**src/rtl/key_mode_ctrl.sv**
```systemverilog
// Panel button front end: synchronise and debounce MODE/SET/HOUR/MIN, run the display
// mode FSM, and produce time-set pulses (with auto-repeat) and stopwatch controls.
module key_mode_ctrl #(
    parameter int DEBOUNCE_CYCLES = 1000000,
    parameter int REPEAT_DELAY    = 25000000,
    parameter int REPEAT_PERIOD   = 10000000,
    parameter int CNT_W           = 25
) (
    input  logic       clk,
    input  logic       rst_n,
    input  logic       key_mode,
    input  logic       key_set,
    input  logic       key_hour,
    input  logic       key_min,
    output logic [1:0] tube_for,
    output logic       is_manual_set,
    output logic       sw_hour,
    output logic       sw_min,
    output logic       stopwatch_run,
    output logic       stopwatch_clear
);
    typedef enum logic [1:0] {ST_CLOCK = 2'd0, ST_SW = 2'd1, ST_ALARM = 2'd2} mode_e;

    localparam int K_MODE = 0;
    localparam int K_SET  = 1;
    localparam int K_HOUR = 2;
    localparam int K_MIN  = 3;

    localparam logic [CNT_W-1:0] DB_LAST = CNT_W'(DEBOUNCE_CYCLES - 1);
    localparam logic [CNT_W-1:0] RD_LAST = CNT_W'(REPEAT_DELAY - 1);
    localparam logic [CNT_W-1:0] RP_LAST = CNT_W'(REPEAT_PERIOD - 1);

    logic [3:0]            keys_raw;
    logic [3:0]            sync1_q, sync2_q;
    logic [3:0]            deb_q, deb_d, deb_dly_q, press;
    logic [3:0][CNT_W-1:0] db_cnt_q, db_cnt_d;

    mode_e mode_q, mode_d;
    logic  manual_q, manual_d, run_q, run_d, clr_q, clr_d, hour_q, hour_d, min_q, min_d;
    logic  set_en, set_en_nxt;

    // Index 0 = HOUR, 1 = MIN
    logic [1:0]            rpt_act_q, rpt_act_d, rpt_first_q, rpt_first_d, fire;
    logic [1:0][CNT_W-1:0] rpt_cnt_q, rpt_cnt_d;

    assign keys_raw = {key_min, key_hour, key_set, key_mode};

    always_comb begin
        for (int i = 0; i < 4; i++) begin
            deb_d[i]    = deb_q[i];
            db_cnt_d[i] = '0;
            if (sync2_q[i] != deb_q[i]) begin
                if (db_cnt_q[i] == DB_LAST) deb_d[i] = sync2_q[i];
                else db_cnt_d[i] = db_cnt_q[i] + 1'b1;
            end
        end
    end

    // Combinational press strobe so registered outputs land DEBOUNCE_CYCLES+3 edges after the key
    assign press = deb_q & ~deb_dly_q;

    assign set_en = ((mode_q == ST_CLOCK) && manual_q) || (mode_q == ST_ALARM);

    always_comb begin
        mode_d   = mode_q;
        manual_d = manual_q;
        run_d    = run_q;
        clr_d    = 1'b0;
        case (mode_q)
            ST_CLOCK: if (press[K_SET]) manual_d = ~manual_q;
            ST_SW: begin
                if (press[K_HOUR]) run_d = ~run_q;
                if (press[K_MIN]) begin
                    clr_d = 1'b1;
                    run_d = 1'b0;
                end
            end
            default: ;
        endcase
        if (press[K_MODE]) begin
            manual_d = 1'b0;
            case (mode_q)
                ST_CLOCK: mode_d = ST_SW;
                ST_SW:    mode_d = ST_ALARM;
                default:  mode_d = ST_CLOCK;
            endcase
        end
    end

    assign set_en_nxt = ((mode_d == ST_CLOCK) && manual_d) || (mode_d == ST_ALARM);

    always_comb begin
        for (int j = 0; j < 2; j++) begin
            rpt_act_d[j]   = rpt_act_q[j];
            rpt_first_d[j] = rpt_first_q[j];
            rpt_cnt_d[j]   = rpt_cnt_q[j];
            fire[j]        = 1'b0;
            if (set_en) begin
                if (press[j+2]) begin
                    fire[j]        = 1'b1;
                    rpt_act_d[j]   = 1'b1;
                    rpt_first_d[j] = 1'b1;
                    rpt_cnt_d[j]   = '0;
                end else if (rpt_act_q[j] && deb_q[j+2]) begin
                    if (rpt_cnt_q[j] == (rpt_first_q[j] ? RD_LAST : RP_LAST)) begin
                        fire[j]        = 1'b1;
                        rpt_first_d[j] = 1'b0;
                        rpt_cnt_d[j]   = '0;
                    end else begin
                        rpt_cnt_d[j] = rpt_cnt_q[j] + 1'b1;
                    end
                end else if (!deb_q[j+2]) begin
                    rpt_act_d[j] = 1'b0;
                    rpt_cnt_d[j] = '0;
                end
            end
            // A held key must be re-pressed after any mode change or loss of set enable
            if (!set_en || !set_en_nxt || press[K_MODE]) begin
                rpt_act_d[j]   = 1'b0;
                rpt_first_d[j] = 1'b0;
                rpt_cnt_d[j]   = '0;
            end
        end
        hour_d = fire[0];
        min_d  = fire[1];
    end

    always_ff @(posedge clk or negedge rst_n) begin
        if (!rst_n) begin
            sync1_q     <= '0;
            sync2_q     <= '0;
            deb_q       <= '0;
            deb_dly_q   <= '0;
            db_cnt_q    <= '0;
            mode_q      <= ST_CLOCK;
            manual_q    <= 1'b0;
            run_q       <= 1'b0;
            clr_q       <= 1'b0;
            hour_q      <= 1'b0;
            min_q       <= 1'b0;
            rpt_act_q   <= '0;
            rpt_first_q <= '0;
            rpt_cnt_q   <= '0;
        end else begin
            sync1_q     <= keys_raw;
            sync2_q     <= sync1_q;
            deb_q       <= deb_d;
            deb_dly_q   <= deb_q;
            db_cnt_q    <= db_cnt_d;
            mode_q      <= mode_d;
            manual_q    <= manual_d;
            run_q       <= run_d;
            clr_q       <= clr_d;
            hour_q      <= hour_d;
            min_q       <= min_d;
            rpt_act_q   <= rpt_act_d;
            rpt_first_q <= rpt_first_d;
            rpt_cnt_q   <= rpt_cnt_d;
        end
    end

    assign tube_for        = mode_q;
    assign is_manual_set   = manual_q;
    assign sw_hour         = hour_q;
    assign sw_min          = min_q;
    assign stopwatch_run   = run_q;
    assign stopwatch_clear = clr_q;
endmodule
```
**config.mk**
```make
export PLATFORM = ihp-sg13g2
export DESIGN_NAME = key_mode_ctrl
export DESIGN_NICKNAME = d
export VERILOG_FILES = /design/src/rtl/key_mode_ctrl.sv
export SDC_FILE = /design/constraint.sdc
export NUM_CORES = 1
export LEC_CHECK = 0
export BUFFER_PORTS_ARGS = -buffer_cell sg13g2_buf_4
export CAP_MARGIN = 15
export CELL_PAD_IN_SITES_DETAIL_PLACEMENT = 1
export CELL_PAD_IN_SITES_GLOBAL_PLACEMENT = 2
export CORE_MARGIN = 25
export CORE_UTILIZATION = 43
export CTS_CLUSTER_SIZE = 8
export DETAILED_ROUTE_END_ITERATION = 6
export PLACE_DENSITY_LB_ADDON = 0.25
export SETUP_SLACK_MARGIN = 0.15
export SLEW_MARGIN = 15
export SYNTH_ARGS = -nofsm -noshare
export SYNTH_HDL_FRONTEND = slang
export SYNTH_SLANG_ARGS = --single-unit
```
**constraint.sdc**
```tcl
create_clock -name clk -period 1.9 [get_ports clk]
set_clock_uncertainty 0.05 [all_clocks]
set_input_delay 0.38 -clock clk [delete_from_list [all_inputs] [get_ports clk]]
set_output_delay 0.38 -clock clk [all_outputs]
set_load 0.005 [all_outputs]
```
==> reports/results.ini, run 1 <==
[critical_path]
r2r_setup_slack_ns = 0.29
start_kind = flop
r2r-end = rpt_cnt_q[41]
cp-startpoint = rpt_cnt_q[28]
critPathArrivalTime_ns = 1.82
cp_slowest_cell = o21ai_1
worstReg2RegStart = rpt_cnt_q[28]
worst_ep_required_time_ns = 2.11
cp-end-kind = flop
crit_fanout = 6
crit_type = reg2reg
r2r_cells = 6
worstPathCellList = nand4_1 -> nor2_2 -> nand4_1 -> o21ai_1 -> buf_1 -> a21oi_1
cpPeakStageDelay_ns = 0.38
cpMostUsedCell = nand4_1
cp-endpoint = rpt_cnt_q[41]

[hold_path]
hp-class = in2reg
hold_start = key_min

[synthesis]
seq_area_frac_synth = 0.5277
synthDominantCellAreaShare = 0.5277
ys_seq_elements = 177
syn-instance-count = 954
synthFlopType = dfrbpq_1
synth_area_mm2 = 0.01643
yosysMostFrequentCell = dfrbpq_1
synth_area_leader_cell = dfrbpq_1
synth_common_cells = 177 x dfrbpq_1, 149 x nor2_1, 84 x xnor2_1
ys_types = 35
syn_area_per_cell_um2 = 17.22
syn-num-nets = 960
ys.warnings.count = 1
synth_top_cells_by_area = dfrbpq_1 53%, xnor2_1 7.4%, nor2_1 6.6%

[sta]
drv_slew = 0
min_period_ns = 1.615
rsz0062_at_grt = no
slew_headroom = 0.8253
finalHoldViolations = 0
setup_viol = 0
fmax_ghz = 0.6194
tightest_slew_ns = 0.4381
drv_fanout = 1
setup_tns_ns = 0
finalCritPeriodShare = 0.8498

[power_and_ir_drop]
vdd_ir_drop_max_mv = 7.553
p_per_area_mw_per_mm2 = 495.8
finalPower_mw = 8.923
p_leak_nw = 1224

[clocking]
post_cts_resized = 0
clockBufferDepth = 3
postCtsSetupRepairBufs = 0
h-tree-depth = 5
cts_tree = built
root_buffer = buf_8
cts.sinks = 177
cts_hold_buf = 0
clk_pin_slew_worst_paths_ns = 0.03
cts_buffers = 49
clk_latency_ns = 0.38

[cells_and_area]
post-route-util = 0.4790
final_layout_size_suffix_gt1_frac = 0.07595
regArea_mm2 = 0.008671
diodes = 0
nets = 1020
fill_cells = 2459
multiInputGateArea_mm2 = 0.006789
syn_to_final_growth_pct = 9.518

[floorplanning]
ioPinCount = 13
fp-row-count = 51
n_tap_cell = 0
initial_utilization = 0.4374
die-area_mm2 = 0.06026
die-height_um = 245.5
core-area_mm2 = 0.03757
die_x_um = 245.5

[route]
first_pass_iters = 4
vias_per_cell = 6.374
drc_errors = 0
drt_iter0_markers = 288
drt-total-wl_mm = 25.88
vias = 6546
wire_per_inst_um = 25.20
final_antenna_net_count = 0

[placed_design]
portBuffers = 12
routabilityCongestion = 0.4461
dp_hpwl_mm = 18.63

[global_routing]
grt_max_degree = 17
grt_first_pass_wirelength_mm = 43.71
first_global_vias = 7095
antenna_found_initial = 0
overflow = 0
grt_usage = 0.05850

[outcome]
violations = max-fanout violations
status = complete, but fails checks

[flow_run]
max-cap-violations = 0

==> worst max-delay path: cells and delay by family, from the launching register on <==
kind	cells	cell delay, ns
buffers and inverters	1	0.18
flip-flops	1	0.21
AO/OA/AOI/OAI	2	0.43
AND/OR/NAND/NOR	3	0.64
==> per-layer routing <==
metal	vias to the layer above	wire length (um)	track usage
Metal1	3495	-	-
Metal2	3012	14320	0.1467
Metal3	39	11470	0.09273
Metal4	0	85	0
Metal5	-	0	0
==> registers in the layout, summed over array words and instances (netlist names) <==
name,count
db_cnt_q,100
deb_dly_q,4
deb_q,4
is_manual_set,1
rpt_act_q,2
rpt_cnt_q,50
rpt_first_q,2
stopwatch_clear,1
stopwatch_run,1
sw_hour,1
sw_min,1
sync1_q,4
sync2_q,4
tube_for,2
==> through the flow <==
step	cells	instance area (um2)	hold slack, ns	setup WS [ns]
6_report	1027	18000	0.04372	0.2855
3_3_place_gp	959	16380	0.1365	0.3286
4_1_cts	1023	17960	0.01829	0.2273
2_1_floorplan	954	16430	0.1336	0.5264
3_5_place_dp	959	16380	0.1348	0.2482
5_1_grt	1027	18000	0.003043	0.1610
==> layout make-up <==
type / instances / area share
repair buffers: 81 / 0.03962
flip-flops and latches: 177 / 0.4819
multi-input cells: 662 / 0.3773
clock buffers: 49 / 0.08359
inverters: 43 / 0.01311
clock inverters: 15 / 0.004537
==> logic make-up (layout without fill, tap and decap cells) <==
kind of cell    count (synthesis)  after routing  synth area share
compound gates                 91             91           0.05179
buf+inv                       115            188           0.05908
mux                             4              4          0.004417
flops                         177            177            0.5277
xor+xnor                      122            122            0.1078
simple gates                  445            445            0.2492
==> report_power, final <==
group	switching [mW]	total, mW	internal [mW]
clock	1.20	3.73	2.52
sequential	0.0163	5.08	5.07
combinational	0.0785	0.111	0.0322
total	1.30	8.92	7.62
==> cell usage in the layout, fill, tap and decap left out, types with 38 or more instances in the layout <==
| master | synthesis | layout |
|---|---|---|
| xor2_1 | 38 | 38 |
| nand4_1 | 42 | 42 |
| nand3_1 | 41 | 41 |
| o21ai_1 | 47 | 47 |
| inv_1 | 42 | 57 |
| nor2_1 | 149 | 149 |
| nand2_1 | 53 | 53 |
| nor4_1 | 38 | 38 |
| a21oi_1 | 38 | 38 |
| dfrbpq_1 | 177 | 177 |
| xnor2_1 | 84 | 84 |
| buf_1 | 34 | 62 |
==> worst min path at each step <==
stage | endpoint | slack (ns) | cells past startpoint
after floorplan | sync2_q[0] | 0.13 | 0
after global placement | sync2_q[2] | 0.14 | 0
after detailed placement | sync2_q[0] | 0.13 | 0
after CTS | sync1_q[3] | 0.02 | 1
after global routing | sync1_q[3] | 0.003 | 1
final | sync1_q[3] | 0.04 | 1
No activity file was read; power rests on OpenSTA's default activity.
==> run 2, diff against run 1 <==
- CORE_UTILIZATION: 43 -> 39
- clock period: 1.9 -> 1.3 ns (I/O delays scaled with it)
==> run 2 against run 1 <==
  * The run ends with max-fanout violations, negative setup slack unresolved
  * Final cell count rose by 21%
  * Core utilization increased by 4.1 points
  * Flip-flop and latch count is the same
  * Via count rose by 11%
  * Non-clock buffer count grew 216
  * Global-route usage up 0.29 points
  * Maximum frequency rose by 23%
  * Wire length rose by 20%
  * Sequential power rose by 46%
  * Combinational power up 100%
  * Setup slack got worse by 0.29 ns
  * Design area is 18% higher
  * Critical path type unchanged
==> reports/results.ini, run 2 (same netlist as run 1, synthesis figures left out) <==
[outcome]
status = complete, but fails checks
violations = max-fanout violations, negative setup slack

[critical_path]
critPathArrivalTime_ns = 1.51
cp.depth = 6
cp_num_buf_inv = 2
worst_ep_required_time_ns = 1.50
crit_type = reg2reg
cp_slowest_cell = a221oi_1
start_kind = flop
cp_top_family = compound AO/OA/AOI/OAI gates
crit_fanout = 8
worstPathCellList = buf_8 -> a221oi_1 -> nand4_1 -> o21ai_1 -> buf_4 -> a21oi_1
cpPeakStageDelay_ns = 0.22
cp-end-kind = flop
r2r_cells = 6

[clocking]
cts_tree = built
root_buffer = buf_8
cts_buffers = 49
clockBufferDepth = 3
clk_latency_ns = 0.37
clk_pin_slew_worst_paths_ns = 0.03
h-tree-depth = 5
cts.sinks = 177

[route]
vias = 7271
wl_metal4_um = 389
drt-total-wl_mm = 30.98
wire_per_inst_um = 24.92
first_pass_iters = 4
drc_errors = 0
drt_iter0_markers = 261
wl_metal3_mm = 12.57
final_antenna_net_count = 0
vias_per_cell = 5.850
wl_metal2_mm = 18.02

[global_routing]
antenna_found_initial = 0
grt_max_degree = 17
grt_first_pass_wirelength_mm = 48.58
grt_usage = 0.06143
first_global_vias = 7797
overflow = 0

[placed_design]
routabilityCongestion = 0.4586
portBuffers = 12
dp_hpwl_mm = 20.98
pre_cts_ws_ns = -0.02999

[cells_and_area]
layout_commonest_cell = buf_1
final_layout_size_suffix_gt1_frac = 0.2759
diodes = 0
nets = 1236
syn_to_final_growth_pct = 29.76
largest_reg_flops = 100
top_register = db_cnt_q
final_cell_mix = 195 x buf_1, 130 x dfrbpq_1, 101 x nor2_1
largestRegisters = db_cnt_q (100), rpt_cnt_q (50)

[floorplanning]
die-height_um = 255.3
core-area_mm2 = 0.04097
n_tap_cell = 0
die-area_mm2 = 0.06516
die_x_um = 255.3
initial_utilization = 0.4011
fp-row-count = 53
ioPinCount = 13

[power_and_ir_drop]
vdd_ir_drop_max_mv = 10.80
finalPower_mw = 13.15
p_per_area_mw_per_mm2 = 616.8
p_leak_nw = 1245

[sta]
drv_slew = 0
fmax_ghz = 0.7646
rsz0062_at_grt = yes
tightest_slew_ns = 0.2414
finalHoldViolations = 0
finalCritPeriodShare = 1.006
setup_ws_ns = -0.007942
setup_viol = 7
drv_fanout = 1
min_period_ns = 1.308
slew_headroom = 0.9037

[flow_run]
max-cap-violations = 0

[hold_path]
min_delay_path_depth = 0
hp-class = reg2reg

[run 2: changes by cell type in the layout (fill, tap and decap cells not counted), sizes merged]
cell         previous run  this run
buf                   130       342
dlygate4sd3             0         4
[run 2: cell type report]
class	count	area [um2]
Clock buffer	49	1504
Sequential cell	177	8756
Multi-Input combinational cell	662	7640
Clock inverter	15	81.65
Fill cell	2646	19640
Timing Repair Buffer	297	3101
Inverter	43	237.7
[run 2: final timing paths]
check / slack (ns) / end / start
min reg2reg: 0.15 / sync2_q[2] / sync1_q[2]
min in group asynchronous: 0.17 / db_cnt_q[36] / rst_n
max: -0.008 / rpt_cnt_q[47] / rpt_cnt_q[36]
max reg2reg: -0.008 / rpt_cnt_q[47] / rpt_cnt_q[36]
min: 0.15 / sync2_q[2] / sync1_q[2]
max in group asynchronous: 0.70 / db_cnt_q[83] / rst_n
[run 2: timing repair]
item / 4_1_cts / 5_1_grt
setup buffers: 50 / 50
endpoints found under the setup margin: 120 / 130
endpoints found under the hold margin: 4 / 0
resized for setup: 110 / 141
hold buffers: 4 / 0
pin swaps: 59 / 130
[run 2: report_power, final]
part           switching, mW  internal (mW)  total, mW
registers             0.0134           7.42       7.43
logic                  0.145         0.0783      0.223
clock network           1.81           3.69       5.50
[run 2: metal layers]
layer / part of all wire / global-route usage / vias up
Metal1: - / - / 3947
Metal2: 0.58 / 0.1560 / 3275
Metal3: 0.41 / 0.09520 / 49
Metal4: 0.013 / 0.0009304 / 0
Metal5: 0 / 0 / -
[run 2: through the flow]
stage	utilization	area, um2	hold WS [ns]	TNS [ns]	cells
3_3_place_gp	0.4264	17470	0.1358	-0.6330	1075
4_1_cts	0.4927	20190	0.1464	0	1193
2_1_floorplan	-	16650	0.1336	-0.1832	954
3_5_place_dp	0.4264	17470	0.1383	-0.2385	1075
5_1_grt	0.5205	21320	0.1525	-1.517	1243
6_report	0.5205	21320	0.1452	-0.03416	1243
==> run 3, diff against run 2 <==
- CORE_UTILIZATION: 39 -> 28
==> run 3 against run 2 <==
  * The run ends with max-fanout violations unresolved
  * Die area up 31%
  * Sequential share of layout area shrank 0.51 points
  * Final cell count barely moved
  * Critical path type unchanged
  * Design area is 1.3% higher
  * First-iteration DRC count rose by 3.1%
  * Flip-flop and latch count did not move
  * Sequential power about the same
  * Non-clock buffer count is 1 higher
  * Critical endpoint is now rpt_cnt_q[46]
  * Setup slack better by 0.066 ns
==> reports/results.ini, run 3 (same netlist as run 1, synthesis figures left out) <==
[clocking]
clk_latency_ns = 0.38
cts.sinks = 177
cts_tree = built
h-tree-depth = 5
clk_pin_slew_worst_paths_ns = 0.03
root_buffer = buf_8
clockBufferDepth = 3
cts_buffers = 49

[cells_and_area]
largest_reg_flops = 100
syn_to_final_growth_pct = 31.48
layout_commonest_cell = buf_1
nets = 1237
fin_cells = 1244
top_register = db_cnt_q
diodes = 0
final_cell_mix = 170 x buf_1, 127 x dfrbpq_1, 107 x nor2_1
final_layout_size_suffix_gt1_frac = 0.2998
largestRegisters = db_cnt_q (100), rpt_cnt_q (50)
stdcell_area_mm2 = 0.02160

[critical_path]
crit_fanout = 4
critPathArrivalTime_ns = 1.45
r2r_setup_slack_ns = 0.06
worst_ep_required_time_ns = 1.50
start_kind = flop
cpMostUsedCell = buf_2
cp-end-kind = flop
crit_type = reg2reg
cpPeakStageDelay_ns = 0.18
cp_slowest_cell = dfrbpq_2
worstPathCellList = nand4_1 -> buf_4 -> nor2_2 -> buf_2 -> nand4_1 -> buf_2 -> buf_2 -> or3_1 -> a21oi_1

[power_and_ir_drop]
p_per_area_mw_per_mm2 = 609.4
vdd_ir_drop_max_mv = 7.780
finalPower_mw = 13.17
p_leak_nw = 2273

[global_routing]
first_global_vias = 7901
antenna_found_initial = 0
grt_first_pass_wirelength_mm = 49.76
grt_usage = 0.04818
overflow = 0
grt_max_degree = 17

[route]
wire_per_inst_um = 25.02
first_pass_iters = 4
wl_metal3_mm = 12.65
drc_errors = 0
drt_iter0_markers = 269
wl_metal4_um = 187
wl_metal2_mm = 18.29
drt-total-wl_mm = 31.12
vias_per_cell = 5.801
final_antenna_net_count = 0
vias = 7217

[sta]
setup_viol = 0
min_period_ns = 1.242
fmax_ghz = 0.8053
tightest_slew_ns = 0.2533
setup_tns_ns = 0
slew_headroom = 0.8990
finalCritPeriodShare = 0.9552
rsz0062_at_grt = yes
finalHoldViolations = 0
drv_slew = 0
drv_fanout = 1

[floorplanning]
core-area_mm2 = 0.05750
initial_utilization = 0.2858
die_x_um = 292.2
die-area_mm2 = 0.08541
die-height_um = 292.2
n_tap_cell = 0
fp-row-count = 63
ioPinCount = 13

[placed_design]
dp_hpwl_mm = 21.55
place_area_mm2 = 0.01759
dp_cells = 1080
routabilityCongestion = 0.4543
portBuffers = 12

[outcome]
violations = max-fanout violations
status = complete, but fails checks

[flow_run]
max-cap-violations = 0

[hold_path]
hp-class = reg2reg

==> run 3: cell count changes in the layout (fill, tap and decap cells not counted), sizes merged <==
cell / previous run / this run
buf: 342 / 343
==> run 3: power by group <==
| group | internal (mW) | switching (mW) |
|---|---|---|
| sequential | 7.42 | 0.0155 |
| clock | 3.69 | 1.82 |
| combinational | 0.0819 | 0.140 |
| total | 11.2 | 1.98 |
==> run 3: final cells by class <==
type                            instances  area [um2]
Inverter                               43       237.7
Sequential cell                       177        8762
Clock buffer                           49        1504
Multi-Input combinational cell        662        7660
Timing Repair Buffer                  298        3358
Clock inverter                         15       81.65
Fill cell                            3936       35890
==> run 3: worst paths after layout <==
path                       cells after the start             to          start
max                                            9  rpt_cnt_q[46]  rpt_cnt_q[30]
min                                            0     sync2_q[0]     sync1_q[0]
max reg2reg                                    9  rpt_cnt_q[46]  rpt_cnt_q[30]
min reg2reg                                    0     sync2_q[0]     sync1_q[0]
max in group asynchronous                      3    db_cnt_q[2]          rst_n
min in group asynchronous                      2   db_cnt_q[99]          rst_n
==> run 3: metal layers <==
metal,global-route usage,part of all wire,vias to the layer above
Metal4,0,0.0060,0
Metal1,-,-,3943
Metal3,0.07460,0.41,29
Metal2,0.1231,0.59,3245
Metal5,0,0,-
==> run 3: critical path: cells and delay by family (launching register included) <==
kind,cells,cell delay [ns]
AND/OR/NAND/NOR,4,0.42
buffers and inverters,4,0.41
flip-flops,1,0.18
AO/OA/AOI/OAI,1,0.06
==> run 3: timing repair <==
item | 4_1_cts | 5_1_grt
pin swaps | 77 | 129
endpoints found under the setup margin | 116 | 134
endpoints found under the hold margin | 4 | 0
setup buffers | 43 | 53
hold buffers | 4 | 0
resized for setup | 135 | 146
==> run 3: stage by stage <==
step           hold slack [ns]  setup WS [ns]    util
6_report                0.1470        0.05824  0.3757
3_3_place_gp            0.1377       -0.02308  0.3060
4_1_cts                 0.1445        0.07621  0.3536
5_1_grt                 0.1187       -0.02398  0.3757
2_1_floorplan           0.1336       -0.02006       -
3_5_place_dp            0.1392       -0.01718  0.3060
